`config.mk`:
```
export PLATFORM = asap7
export DESIGN_NAME = mac_dot_accum
export DESIGN_NICKNAME = d
export VERILOG_FILES = /design/src/rtl/mac_pkg.sv /design/src/rtl/mac_sat_add.sv /design/src/rtl/mac_dot_accum.sv
export SDC_FILE = /design/constraint.sdc
export NUM_CORES = 1
export LEC_CHECK = 0
export ABC_AREA = 1
export ABC_CLOCK_PERIOD_IN_PS = 430
export BUFFER_PORTS_ARGS = -buffer_cell BUFx2_ASAP7_75t_R
export CELL_PAD_IN_SITES_DETAIL_PLACEMENT = 0
export CELL_PAD_IN_SITES_GLOBAL_PLACEMENT = 1
export CORE_MARGIN = 1.2
export CORE_UTILIZATION = 23
export CORNER = WC
export CTS_CLUSTER_DIAMETER = 15
export DETAILED_ROUTE_END_ITERATION = 8
export PLACE_DENSITY_LB_ADDON = 0.1
export SYNTH_ARGS = -nofsm -noshare
export SYNTH_HDL_FRONTEND = slang
export SYNTH_HIERARCHICAL = 1
export SYNTH_MINIMUM_KEEP_SIZE = 0
export SYNTH_SLANG_ARGS = --single-unit
```
`constraint.sdc`:
```
# times in ps, capacitances in fF
create_clock -name clk -period 430 [get_ports clk]
set_input_delay 0 -clock clk [delete_from_list [all_inputs] [get_ports clk]]
set_output_delay 0 -clock clk [all_outputs]
set_load 1 [all_outputs]
```
`src/rtl/mac_pkg.sv`:
```
// Shared types and default widths for the mac unit and its downstream stages.
package mac_pkg;

    localparam int unsigned MAC_OUT_WIDTH = 4;
    localparam int unsigned MAC_ACC_WIDTH = 8;

    typedef enum logic {
        ACCUM,
        HOLD
    } mac_state_e;

endpackage

```
`src/rtl/mac_sat_add.sv`:
```
// Combinational unsigned adder that clamps to all-ones on carry-out.
module mac_sat_add #(
    parameter int unsigned ACC_WIDTH = 8
) (
    input  logic [ACC_WIDTH-1:0] a,
    input  logic [ACC_WIDTH-1:0] b,
    output logic [ACC_WIDTH-1:0] sum,
    output logic                 sat
);

    logic [ACC_WIDTH:0] wide;

    always_comb begin
        wide = {1'b0, a} + {1'b0, b};
        sat  = wide[ACC_WIDTH];
        sum  = sat ? {ACC_WIDTH{1'b1}} : wide[ACC_WIDTH-1:0];
    end

endmodule

```
`src/rtl/mac_dot_accum.sv`:
```
// Sums VEC_LEN mac results into a saturating dot-product total and holds it on a
// valid/ready port, stalling the input side until the total is taken.
module mac_dot_accum
    import mac_pkg::*;
#(
    parameter int unsigned OUT_WIDTH = MAC_OUT_WIDTH,
    parameter int unsigned ACC_WIDTH = MAC_ACC_WIDTH,
    parameter int unsigned VEC_LEN   = 4
) (
    input  logic                 clk,
    input  logic                 reset,
    input  logic                 in_valid,
    input  logic [OUT_WIDTH-1:0] in_data,
    output logic                 in_ready,
    input  logic                 flush,
    output logic                 out_valid,
    input  logic                 out_ready,
    output logic [ACC_WIDTH-1:0] out_data,
    output logic                 out_sat
);

    // Keep a 1-bit counter for VEC_LEN=1; it then never leaves zero.
    localparam int unsigned CNT_WIDTH = (VEC_LEN > 1) ? $clog2(VEC_LEN) : 1;
    localparam logic [CNT_WIDTH-1:0] CNT_LAST = CNT_WIDTH'(VEC_LEN - 1);

    mac_state_e           state_q;
    logic [ACC_WIDTH-1:0] acc_q;
    logic [CNT_WIDTH-1:0] cnt_q;
    logic                 sat_q;

    logic [ACC_WIDTH-1:0] in_ext;
    logic [ACC_WIDTH-1:0] add_sum;
    logic                 add_sat;

    assign in_ext = ACC_WIDTH'(in_data);

    mac_sat_add #(
        .ACC_WIDTH(ACC_WIDTH)
    ) u_sat_add (
        .a  (acc_q),
        .b  (in_ext),
        .sum(add_sum),
        .sat(add_sat)
    );

    assign in_ready = reset && (state_q == ACCUM);

    always_ff @(posedge clk) begin
        if (!reset) begin
            state_q   <= ACCUM;
            acc_q     <= '0;
            cnt_q     <= '0;
            sat_q     <= 1'b0;
            out_valid <= 1'b0;
            out_data  <= '0;
            out_sat   <= 1'b0;
        end else begin
            case (state_q)
                ACCUM: begin
                    if (flush) begin
                        // Flush beats a same-cycle beat even though in_ready is high.
                        acc_q <= '0;
                        cnt_q <= '0;
                        sat_q <= 1'b0;
                    end else if (in_valid) begin
                        if (cnt_q == CNT_LAST) begin
                            out_data  <= add_sum;
                            out_sat   <= sat_q | add_sat;
                            out_valid <= 1'b1;
                            state_q   <= HOLD;
                            acc_q     <= '0;
                            cnt_q     <= '0;
                            sat_q     <= 1'b0;
                        end else begin
                            acc_q <= add_sum;
                            sat_q <= sat_q | add_sat;
                            cnt_q <= cnt_q + CNT_WIDTH'(1);
                        end
                    end
                end
                HOLD: begin
                    if (out_ready) begin
                        out_valid <= 1'b0;
                        state_q   <= ACCUM;
                    end
                end
                default: state_q <= ACCUM;
            endcase
        end
    end

endmodule

```
# == After elaboration in Yosys (flattened, before gate mapping) ==
# Index checks and enable logic that the tools add are counted.
# word_totals
ff_bits,22
input_bits,9
# op_classes
add_sub_neg,2
n_eq_ne,5
n_mux,20
n_bitwise,3
reduce_logical,5
# op_table
cell,count
2-to-1 mux 8 bit,4
2-to-1 mux 1 bit,11
adder 8 x 4 -> 9 bit,1
AND reduction 4 bit,2
2-to-1 mux 2 bit,3
"inequality test 2 bit, second input constant",3
one-hot mux 1 bit (2 select lines),2
"adder 2 x 1 -> 2 bit, second input constant",1
"equality test 2 bit, second input constant",1
"inequality test 2 x 1 -> 1 bit, second input constant",1
inverter 1 bit,2
AND reduction 2 bit,1
nonzero test 2 bit,1
logical AND 1 bit,1
bitwise OR 1 bit,1

# == Depth between registers and ports, before layout ==
# Gate-level depths: netlist (run 1).
# logic_depth
depth_word,5
mapped_depth,12
ltp_nobuf,12

# == By module ==
# The synthesis (run 1) kept the hierarchy.
# by_module_without_submodules
mod,instances,cells_each,area_each_um2
mac_dot_accum,1,127,17.569
mac_sat_add,1,72,7.013

# == Least setup slack after synthesis (run 1) ==
# OpenSTA, ideal clock, no wires.
# synth_path
kind,register to register
from,register acc_q[0]
to,register out_sat
setup_ps,10.9
arrival_time_ps,432.7
t_required_ps,419.1
path_slack_ps,-13.6
stages_incl_launch_ff,12
n_path_buf,0
period_less_slack_ps,443.6
path_cell_list,DFFHQNx1 -> INVx1 -> NAND2x1 -> FAx1 -> NAND3x2 -> NAND2x1 -> AOI21x1 -> INVx1 -> INVx1 -> NAND2x1 -> NAND3x1 -> AOI21x1
# synth_between
elab_chain_len,2
# synth_rtl
item,line_no,text
"start, declared",mac_dot_accum.sv:27,logic [ACC_WIDTH-1:0] acc_q;
"start signal, assigned",mac_dot_accum.sv:75,acc_q <= add_sum;
adder 8 x 4 -> 9 bit,mac_sat_add.sv:14,"wide = {1'b0, a} + {1'b0, b};"
named net add_sat,mac_dot_accum.sv:33,logic add_sat;
bitwise OR 1 bit,mac_dot_accum.sv:68,out_sat <= sat_q | add_sat;
"end signal, assigned",mac_dot_accum.sv:68,
"end, declared",mac_dot_accum.sv:19,output logic out_sat
# The timed path passes the listed nets, and every way through them passes these cells.
# A chain may end at the register's enable or synchronous reset.

# == Final worst setup path (run 1) ==
# Ends and elaborated chain as after synthesis.

==> impl_metrics.json, run 1 <==
{
  "ys_seq_area_frac": 0.261,
  "maxSlewHeadroom": 0.374,
  "rrSetupSlack_ps": 20,
  "numCtsBuffers": 3,
  "arrival_ps": 463,
  "synth_top_cell_area_share": 0.261,
  "synth.most_common_cell": "INVx1",
  "hp-class": "in2reg",
  "n_antenna_cell": 0,
  "ff2ff_path_depth": 12,
  "grt_max_degree": 21,
  "clkPwrFrac": 0.222,
  "worst_path_largest_cell_delay_ps": 93,
  "syn_to_final_growth_pct": 18.7,
  "clock-root-buffer": "BUFx2",
  "fin_setup_tns_ps": 0,
  "layout-drive-gt1-share": 0.293,
  "fp-row-count": 37,
  "finalSetupViolCount": 0,
  "synth.distinct_cells": 26,
  "die-area_um2": 162,
  "wl_per_cell_um": 1.45,
  "worstHoldStart": "reset",
  "peakVddDrop_v": 0.000933,
  "sw_frac_of_total": 0.348,
  "clock_sinks": 22,
  "core_um2": 102,
  "tightest_slew_ps": 200,
  "endpoint_kind": "flip-flop",
  "die_w_um": 12.7,
  "antenna_left": 0,
  "clock_latency_ps": 75,
  "drcViolationCount": 0,
  "start_util": 0.240,
  "pwr_density_cell_mw_per_mm2": 3550,
  "use_m4": 0.0126,
  "dp_hpwl_um": 354,
  "synthesis.instances": 199,
  "cpMaxStageDelayCell": "DFFHQNx1",
  "avgSynthCellArea_um2": 0.124,
  "power_frac_seq": 0.482,
  "synth_commonest_cells": "INVx1, NAND2x1, AOI21x1, DFFHQNx1, OAI21x1",
  "r2r-start": "acc_q[0]$_SDFFE_PN0P_",
  "synth_top_area_cell": "DFFHQNx1",
  "die_y_um": 12.7,
  "synth_area_leaders": "DFFHQNx1, NAND3x1, AOI21x1",
  "worstHoldPathCells": 5,
  "cp_max_fo": 8,
  "outcome": "complete, no violations",
  "path_clk_slew_ps": 67,
  "drt_iter0_drc": 12,
  "cts_max_level": 1,
  "skew_ps": 6.99,
  "required_ps": 483,
  "regToRegEndpoint": "out_sat$_SDFFE_PN0P_",
  "place_congestion": 0.507,
  "cellLeakagePower_uw": 0.314,
  "grt_pass1_wl_um": 743,
  "cp_cell_sequence": "INVx2 -> NAND2x2 -> FAx1 -> NAND3x2 -> NAND2x1 -> AOI21x1 -> BUFx6f -> INVx2 -> INVx1 -> NAND2x1 -> NAND3x1 -> AOI21x1",
  "yosys_warnings": 33,
  "portBuffers": 19,
  "num_vias": 1517,
  "period_share": 0.953,
  "startpoint_type": "flip-flop",
  "gr-total-overflow": 0,
  "synthArstFlopShare": 0,
  "first_global_vias": 1518,
  "p_int_uw": 67.3,
  "routed_wl_um": 457,
  "m2_usage": 0.0907,
  "timing.fmax_mhz": 2440,
  "fin_crit_ps": 410,
  "synth.ff_latch_count": 22,
  "fin_nets": 253,
  "clockBufferDepth": 2,
  "ioPinCount": 20,
  "place_area_um2": 28.2,
  "cts_tree": "built",
  "via_per_inst": 4.80,
  "top_usage_layer": "M2",
  "post-route-util": 0.285,
  "whs_ps": 5.88,
  "maxCapViolCount": 0,
  "final_area_um2": 29.2,
  "hold_viol_final": 0,
  "power.switching_uw": 36.1,
  "setup.worst_path.class": "reg2reg",
  "rsz0062_at_grt": "true",
  "gr-usage-m3": 0.0654,
  "combinationalPowerShare": 0.296,
  "drt_pass1_iterations": 2,
  "drv_slew": 0,
  "ys.flop_type": "DFFHQNx1",
  "grt_usage": 0.0361,
  "holdPathEnd": "cnt_q[1]$_SDFFE_PN0P_",
  "synth_area_um2": 24.6
}
[kinds of logic after synthesis]
group | share of synthesized area
and+or+nand+nor | 0.324
AOI/OAI and AO/OA | 0.234
buffers and inverters | 0.119
DFF | 0.261
xor gates and xnor gates | 0.0522
adders and majority gates | 0.00830
other | 0.00178
[flip-flops by register name (all words and copies together), names as in the netlist]
name,flops
state_q,1
out_sat,1
cnt_q,2
acc_q,8
out_data,8
out_valid,1
sat_q,1
[area by class of cell]
cell class	instances	area (µm²)
repair buffers	37	2.77
clock buffers	3	0.219
clock inverters	1	0.0729
well taps	74	2.16
flip-flops and latches	22	6.42
fillers	516	73.3
tie cells	10	0.437
inverters	39	1.79
multi-input cells	130	15.3
[critical path, delay by kind of cell, from the launching register on]
| kind | cells | cell delay (ps) |
|---|---|---|
| AOI/OAI and AO/OA | 2 | 39 |
| buffers and inverters | 4 | 86 |
| and+or+nand+nor | 5 | 109 |
| adders and majority gates | 1 | 59 |
| DFF | 1 | 93 |
[placed cells by master, fill, tap and decap left out]
| cell type | instances |
|---|---|
| INVx3 | 1 |
| AND2x4 | 1 |
| NAND2x1 | 26 |
| OR2x2 | 2 |
| OAI21x1 | 19 |
| NOR3x2 | 1 |
| XNOR2x2 | 4 |
| TIELOx1 | 10 |
| FAx1 | 1 |
| XOR2x2 | 4 |
| OA211x2 | 1 |
| NAND3x1 | 17 |
| INVx1 | 33 |
| DFFHQNx1 | 22 |
| INVx2 | 6 |
| OA21x2 | 4 |
| AO21x1 | 3 |
| NAND3x2 | 1 |
| NAND2x2 | 3 |
| AND2x2 | 3 |
| BUFx6f | 1 |
| AOI211x1 | 1 |
| BUFx2 | 39 |
| NOR2x1 | 17 |
| AOI21x1 | 22 |
[worst max-delay path by stage]
stage | start | to | slack, ps | cells after the start
after floorplan | acc_q[0]$_SDFFE_PN0P_ | out_sat$_SDFFE_PN0P_ | -8 | 11
after global placement | acc_q[0]$_SDFFE_PN0P_ | out_sat$_SDFFE_PN0P_ | 3 | 11
after detailed placement | acc_q[0]$_SDFFE_PN0P_ | out_sat$_SDFFE_PN0P_ | 0.5 | 11
after CTS | acc_q[0]$_SDFFE_PN0P_ | out_sat$_SDFFE_PN0P_ | -6 | 11
after global routing | acc_q[0]$_SDFFE_PN0P_ | out_sat$_SDFFE_PN0P_ | -1 | 12
final | acc_q[0]$_SDFFE_PN0P_ | out_sat$_SDFFE_PN0P_ | 20 | 12
[layer usage]
| metal | share of wire | vias to the layer above | wire length [µm] |
|---|---|---|---|
| M1 | - | 692 | - |
| M2 | 0.49 | 777 | 223 |
| M3 | 0.44 | 40 | 200 |
| M4 | 0.053 | 8 | 24 |
| M5 | 0.020 | 0 | 9 |
| M6 | 0 | 0 | 0 |
| M7 | 0 | - | 0 |
[metrics by stage]
step	std cells	setup slack, ps	power (µW)
after floorplan	208	-7.96	78.8
after global placement	305	2.94	81.9
after detailed placement	305	0.505	81.7
after CTS	315	-5.75	105
after global routing	316	-1.31	109
final	316	20.0	104
[power groups by stage]
stage               Clock [µW]  Combinational (µW)  Sequential [µW]
finish                    23.0                30.7             50.0
CTS                       24.7                30.3             50.1
global placement             0                29.8             52.1
floorplan                    0                27.2             51.7
detailed placement           0                29.6             52.0
global route              25.9                32.7             50.2
[timing repair]
item | CTS | global route
hold buffers | 6 | 0
endpoints found under the setup margin | 9 | 16
hold endpoints to repair | 5 | 0
setup buffers | 0 | 1
resized for setup | 0 | 2
pin swaps | 6 | 5
Note: power is estimated with default switching activity, not from simulation.
==> inputs of run 2 (changes only) <==
--- a/config.mk
+++ b/config.mk
@@ -11,7 +11,7 @@
 export CELL_PAD_IN_SITES_DETAIL_PLACEMENT = 0
 export CELL_PAD_IN_SITES_GLOBAL_PLACEMENT = 1
 export CORE_MARGIN = 1.2
-export CORE_UTILIZATION = 23
+export CORE_UTILIZATION = 40
 export CORNER = WC
 export CTS_CLUSTER_DIAMETER = 15
 export DETAILED_ROUTE_END_ITERATION = 8
==> impl_metrics.json, run 2 (synthesis results as in run 1) <==
{
  "ioPinCount": 20,
  "clkPwrFrac": 0.214,
  "arrival_ps": 469,
  "holdPathEnd": "out_valid$_SDFFE_PN0P_",
  "required_ps": 480,
  "wl_per_cell_um": 1.35,
  "drt_pass1_iterations": 2,
  "clock_latency_ps": 73,
  "final_area_um2": 28.7,
  "cp_max_fo": 4,
  "num_vias": 1595,
  "gr-total-overflow": 0,
  "via_per_inst": 5.33,
  "worstHoldPathCells": 5,
  "final_common_cell": "BUFx2",
  "grt_usage": 0.0507,
  "clockBufferDepth": 2,
  "clock-root-buffer": "BUFx2",
  "core_um2": 58.8,
  "ff2ff_path_depth": 10,
  "layout-drive-gt1-share": 0.292,
  "dp_hpwl_um": 318,
  "cp_num_buf_inv": 2,
  "fin_crit_ps": 419,
  "finalSetupViolCount": 0,
  "cellLeakagePower_uw": 0.314,
  "hp-class": "in2reg",
  "first_global_vias": 1618,
  "worst_path_largest_cell_delay_ps": 92,
  "numCtsBuffers": 3,
  "period_share": 0.975,
  "syn_to_final_growth_pct": 16.9,
  "outcome": "complete, no violations",
  "grt_pass1_wl_um": 673,
  "cts_tree": "built",
  "pwr_density_cell_mw_per_mm2": 3580,
  "cpMaxStageDelayCell": "DFFHQNx1",
  "power_frac_seq": 0.485,
  "routed_wl_um": 404,
  "worstHoldStart": "out_ready",
  "sw_frac_of_total": 0.342,
  "path_clk_slew_ps": 63,
  "cts_max_level": 1,
  "fin_nets": 254,
  "peakVddDrop_v": 0.00121,
  "cp_cell_sequence": "INVx2 -> NAND2x2 -> FAx1 -> NAND3x2 -> NAND2x1 -> AOI21x1 -> BUFx2 -> NAND2x1 -> NAND3x1 -> AOI21x1",
  "r2r-start": "acc_q[0]$_SDFFE_PN0P_",
  "p_int_uw": 67.4,
  "die-area_um2": 105,
  "clock_sinks": 22,
  "grt_max_degree": 21,
  "largest_registers": "acc_q x8, out_data x8, cnt_q x2",
  "die_y_um": 10.2,
  "endpoint_kind": "flip-flop",
  "mostFrequentLayoutCells": "BUFx2, INVx1, NAND2x1",
  "cp_top_family": "simple AND/OR/NAND/NOR gates",
  "antenna_left": 0,
  "maxSlewHeadroom": 0.386,
  "skew_ps": 7.05,
  "rrSetupSlack_ps": 11,
  "combinationalPowerShare": 0.301,
  "post-route-util": 0.489,
  "start_util": 0.418,
  "portBuffers": 19,
  "rsz0062_at_grt": "true",
  "setup.worst_path.class": "reg2reg",
  "n_antenna_cell": 0,
  "place_area_um2": 27.5,
  "maxCapViolCount": 0,
  "power.switching_uw": 35.3,
  "startpoint_type": "flip-flop",
  "tightest_slew_ps": 197,
  "drt_iter0_drc": 7,
  "fp-row-count": 28,
  "die_w_um": 10.2,
  "drv_slew": 0,
  "regToRegEndpoint": "out_data[0]$_SDFFE_PN0P_",
  "timing.fmax_mhz": 2390,
  "drcViolationCount": 0,
  "hold_viol_final": 0,
  "place_congestion": 0.507
}
==> run 2: cell types whose count changed in the layout (fill, tap and decap cells not counted) <==
cell / change
BUFx3: +1
INVx1: +1
INVx2: -1
==> run 2: power groups by stage <==
stage | logic [µW] | registers, µW | clock network [µW]
6_report | 31.0 | 50.0 | 22.0
5_1_grt | 32.7 | 50.1 | 24.1
4_1_cts | 30.0 | 50.0 | 23.0
3_5_place_dp | 29.1 | 52.0 | 0
3_3_place_gp | 28.9 | 52.0 | 0
2_1_floorplan | 27.2 | 51.7 | 0
==> run 2: through the flow <==
stage	cells	hold slack [ps]	setup slack (ps)	power (µW)	setup TNS, ps
after floorplan	208	7.68	-7.96	78.8	-8.12
after global placement	284	44.2	6.41	80.9	0
after detailed placement	284	44.6	0.622	81.1	0
after CTS	296	3.01	-3.33	103	-3.33
after global routing	299	4.94	-7.89	107	-26.8
final	299	7.48	10.8	103	0
==> run 2: worst max path at each step <==
stage,slack (ps),depth (start not counted),endpoint,startpoint
3_5_place_dp,0.6,11,out_sat$_SDFFE_PN0P_,acc_q[0]$_SDFFE_PN0P_
3_3_place_gp,6,11,out_sat$_SDFFE_PN0P_,acc_q[0]$_SDFFE_PN0P_
2_1_floorplan,-8,11,out_sat$_SDFFE_PN0P_,acc_q[0]$_SDFFE_PN0P_
4_1_cts,-3,11,out_sat$_SDFFE_PN0P_,acc_q[0]$_SDFFE_PN0P_
6_report,11,10,out_data[0]$_SDFFE_PN0P_,acc_q[0]$_SDFFE_PN0P_
5_1_grt,-8,10,out_data[0]$_SDFFE_PN0P_,acc_q[0]$_SDFFE_PN0P_
==> run 2: cell type report <==
cell class	instances	area, µm²
fill	326	30.0
multi-input combinational	130	15.3
sequential	22	6.42
timing repair buffer	38	2.86
inverter	39	1.78
tap	56	1.63
tie	10	0.437
clock buffer	3	0.219
clock inverter	1	0.0729
==> run 2: worst min-delay path, stage by stage <==
cell and delay [ps]:
BUFx2 19, BUFx2 23, BUFx2 24, AO21x1 28
AOI21x1 15
==> run 2: timing repair <==
item                       in CTS  in global routing
resized for setup               0                  1
setup endpoints to repair       8                 16
hold endpoints to repair        5                  0
hold buffers                    6                  0
setup buffers                   2                  3
pin swaps                       7                  1
==> run 2: per-layer routing <==
layer  track usage  wire [µm]
M7               0          0
M6               0          0
M5          0.0112         12
M4          0.0147         16
M3           0.114        217
M2           0.103        158
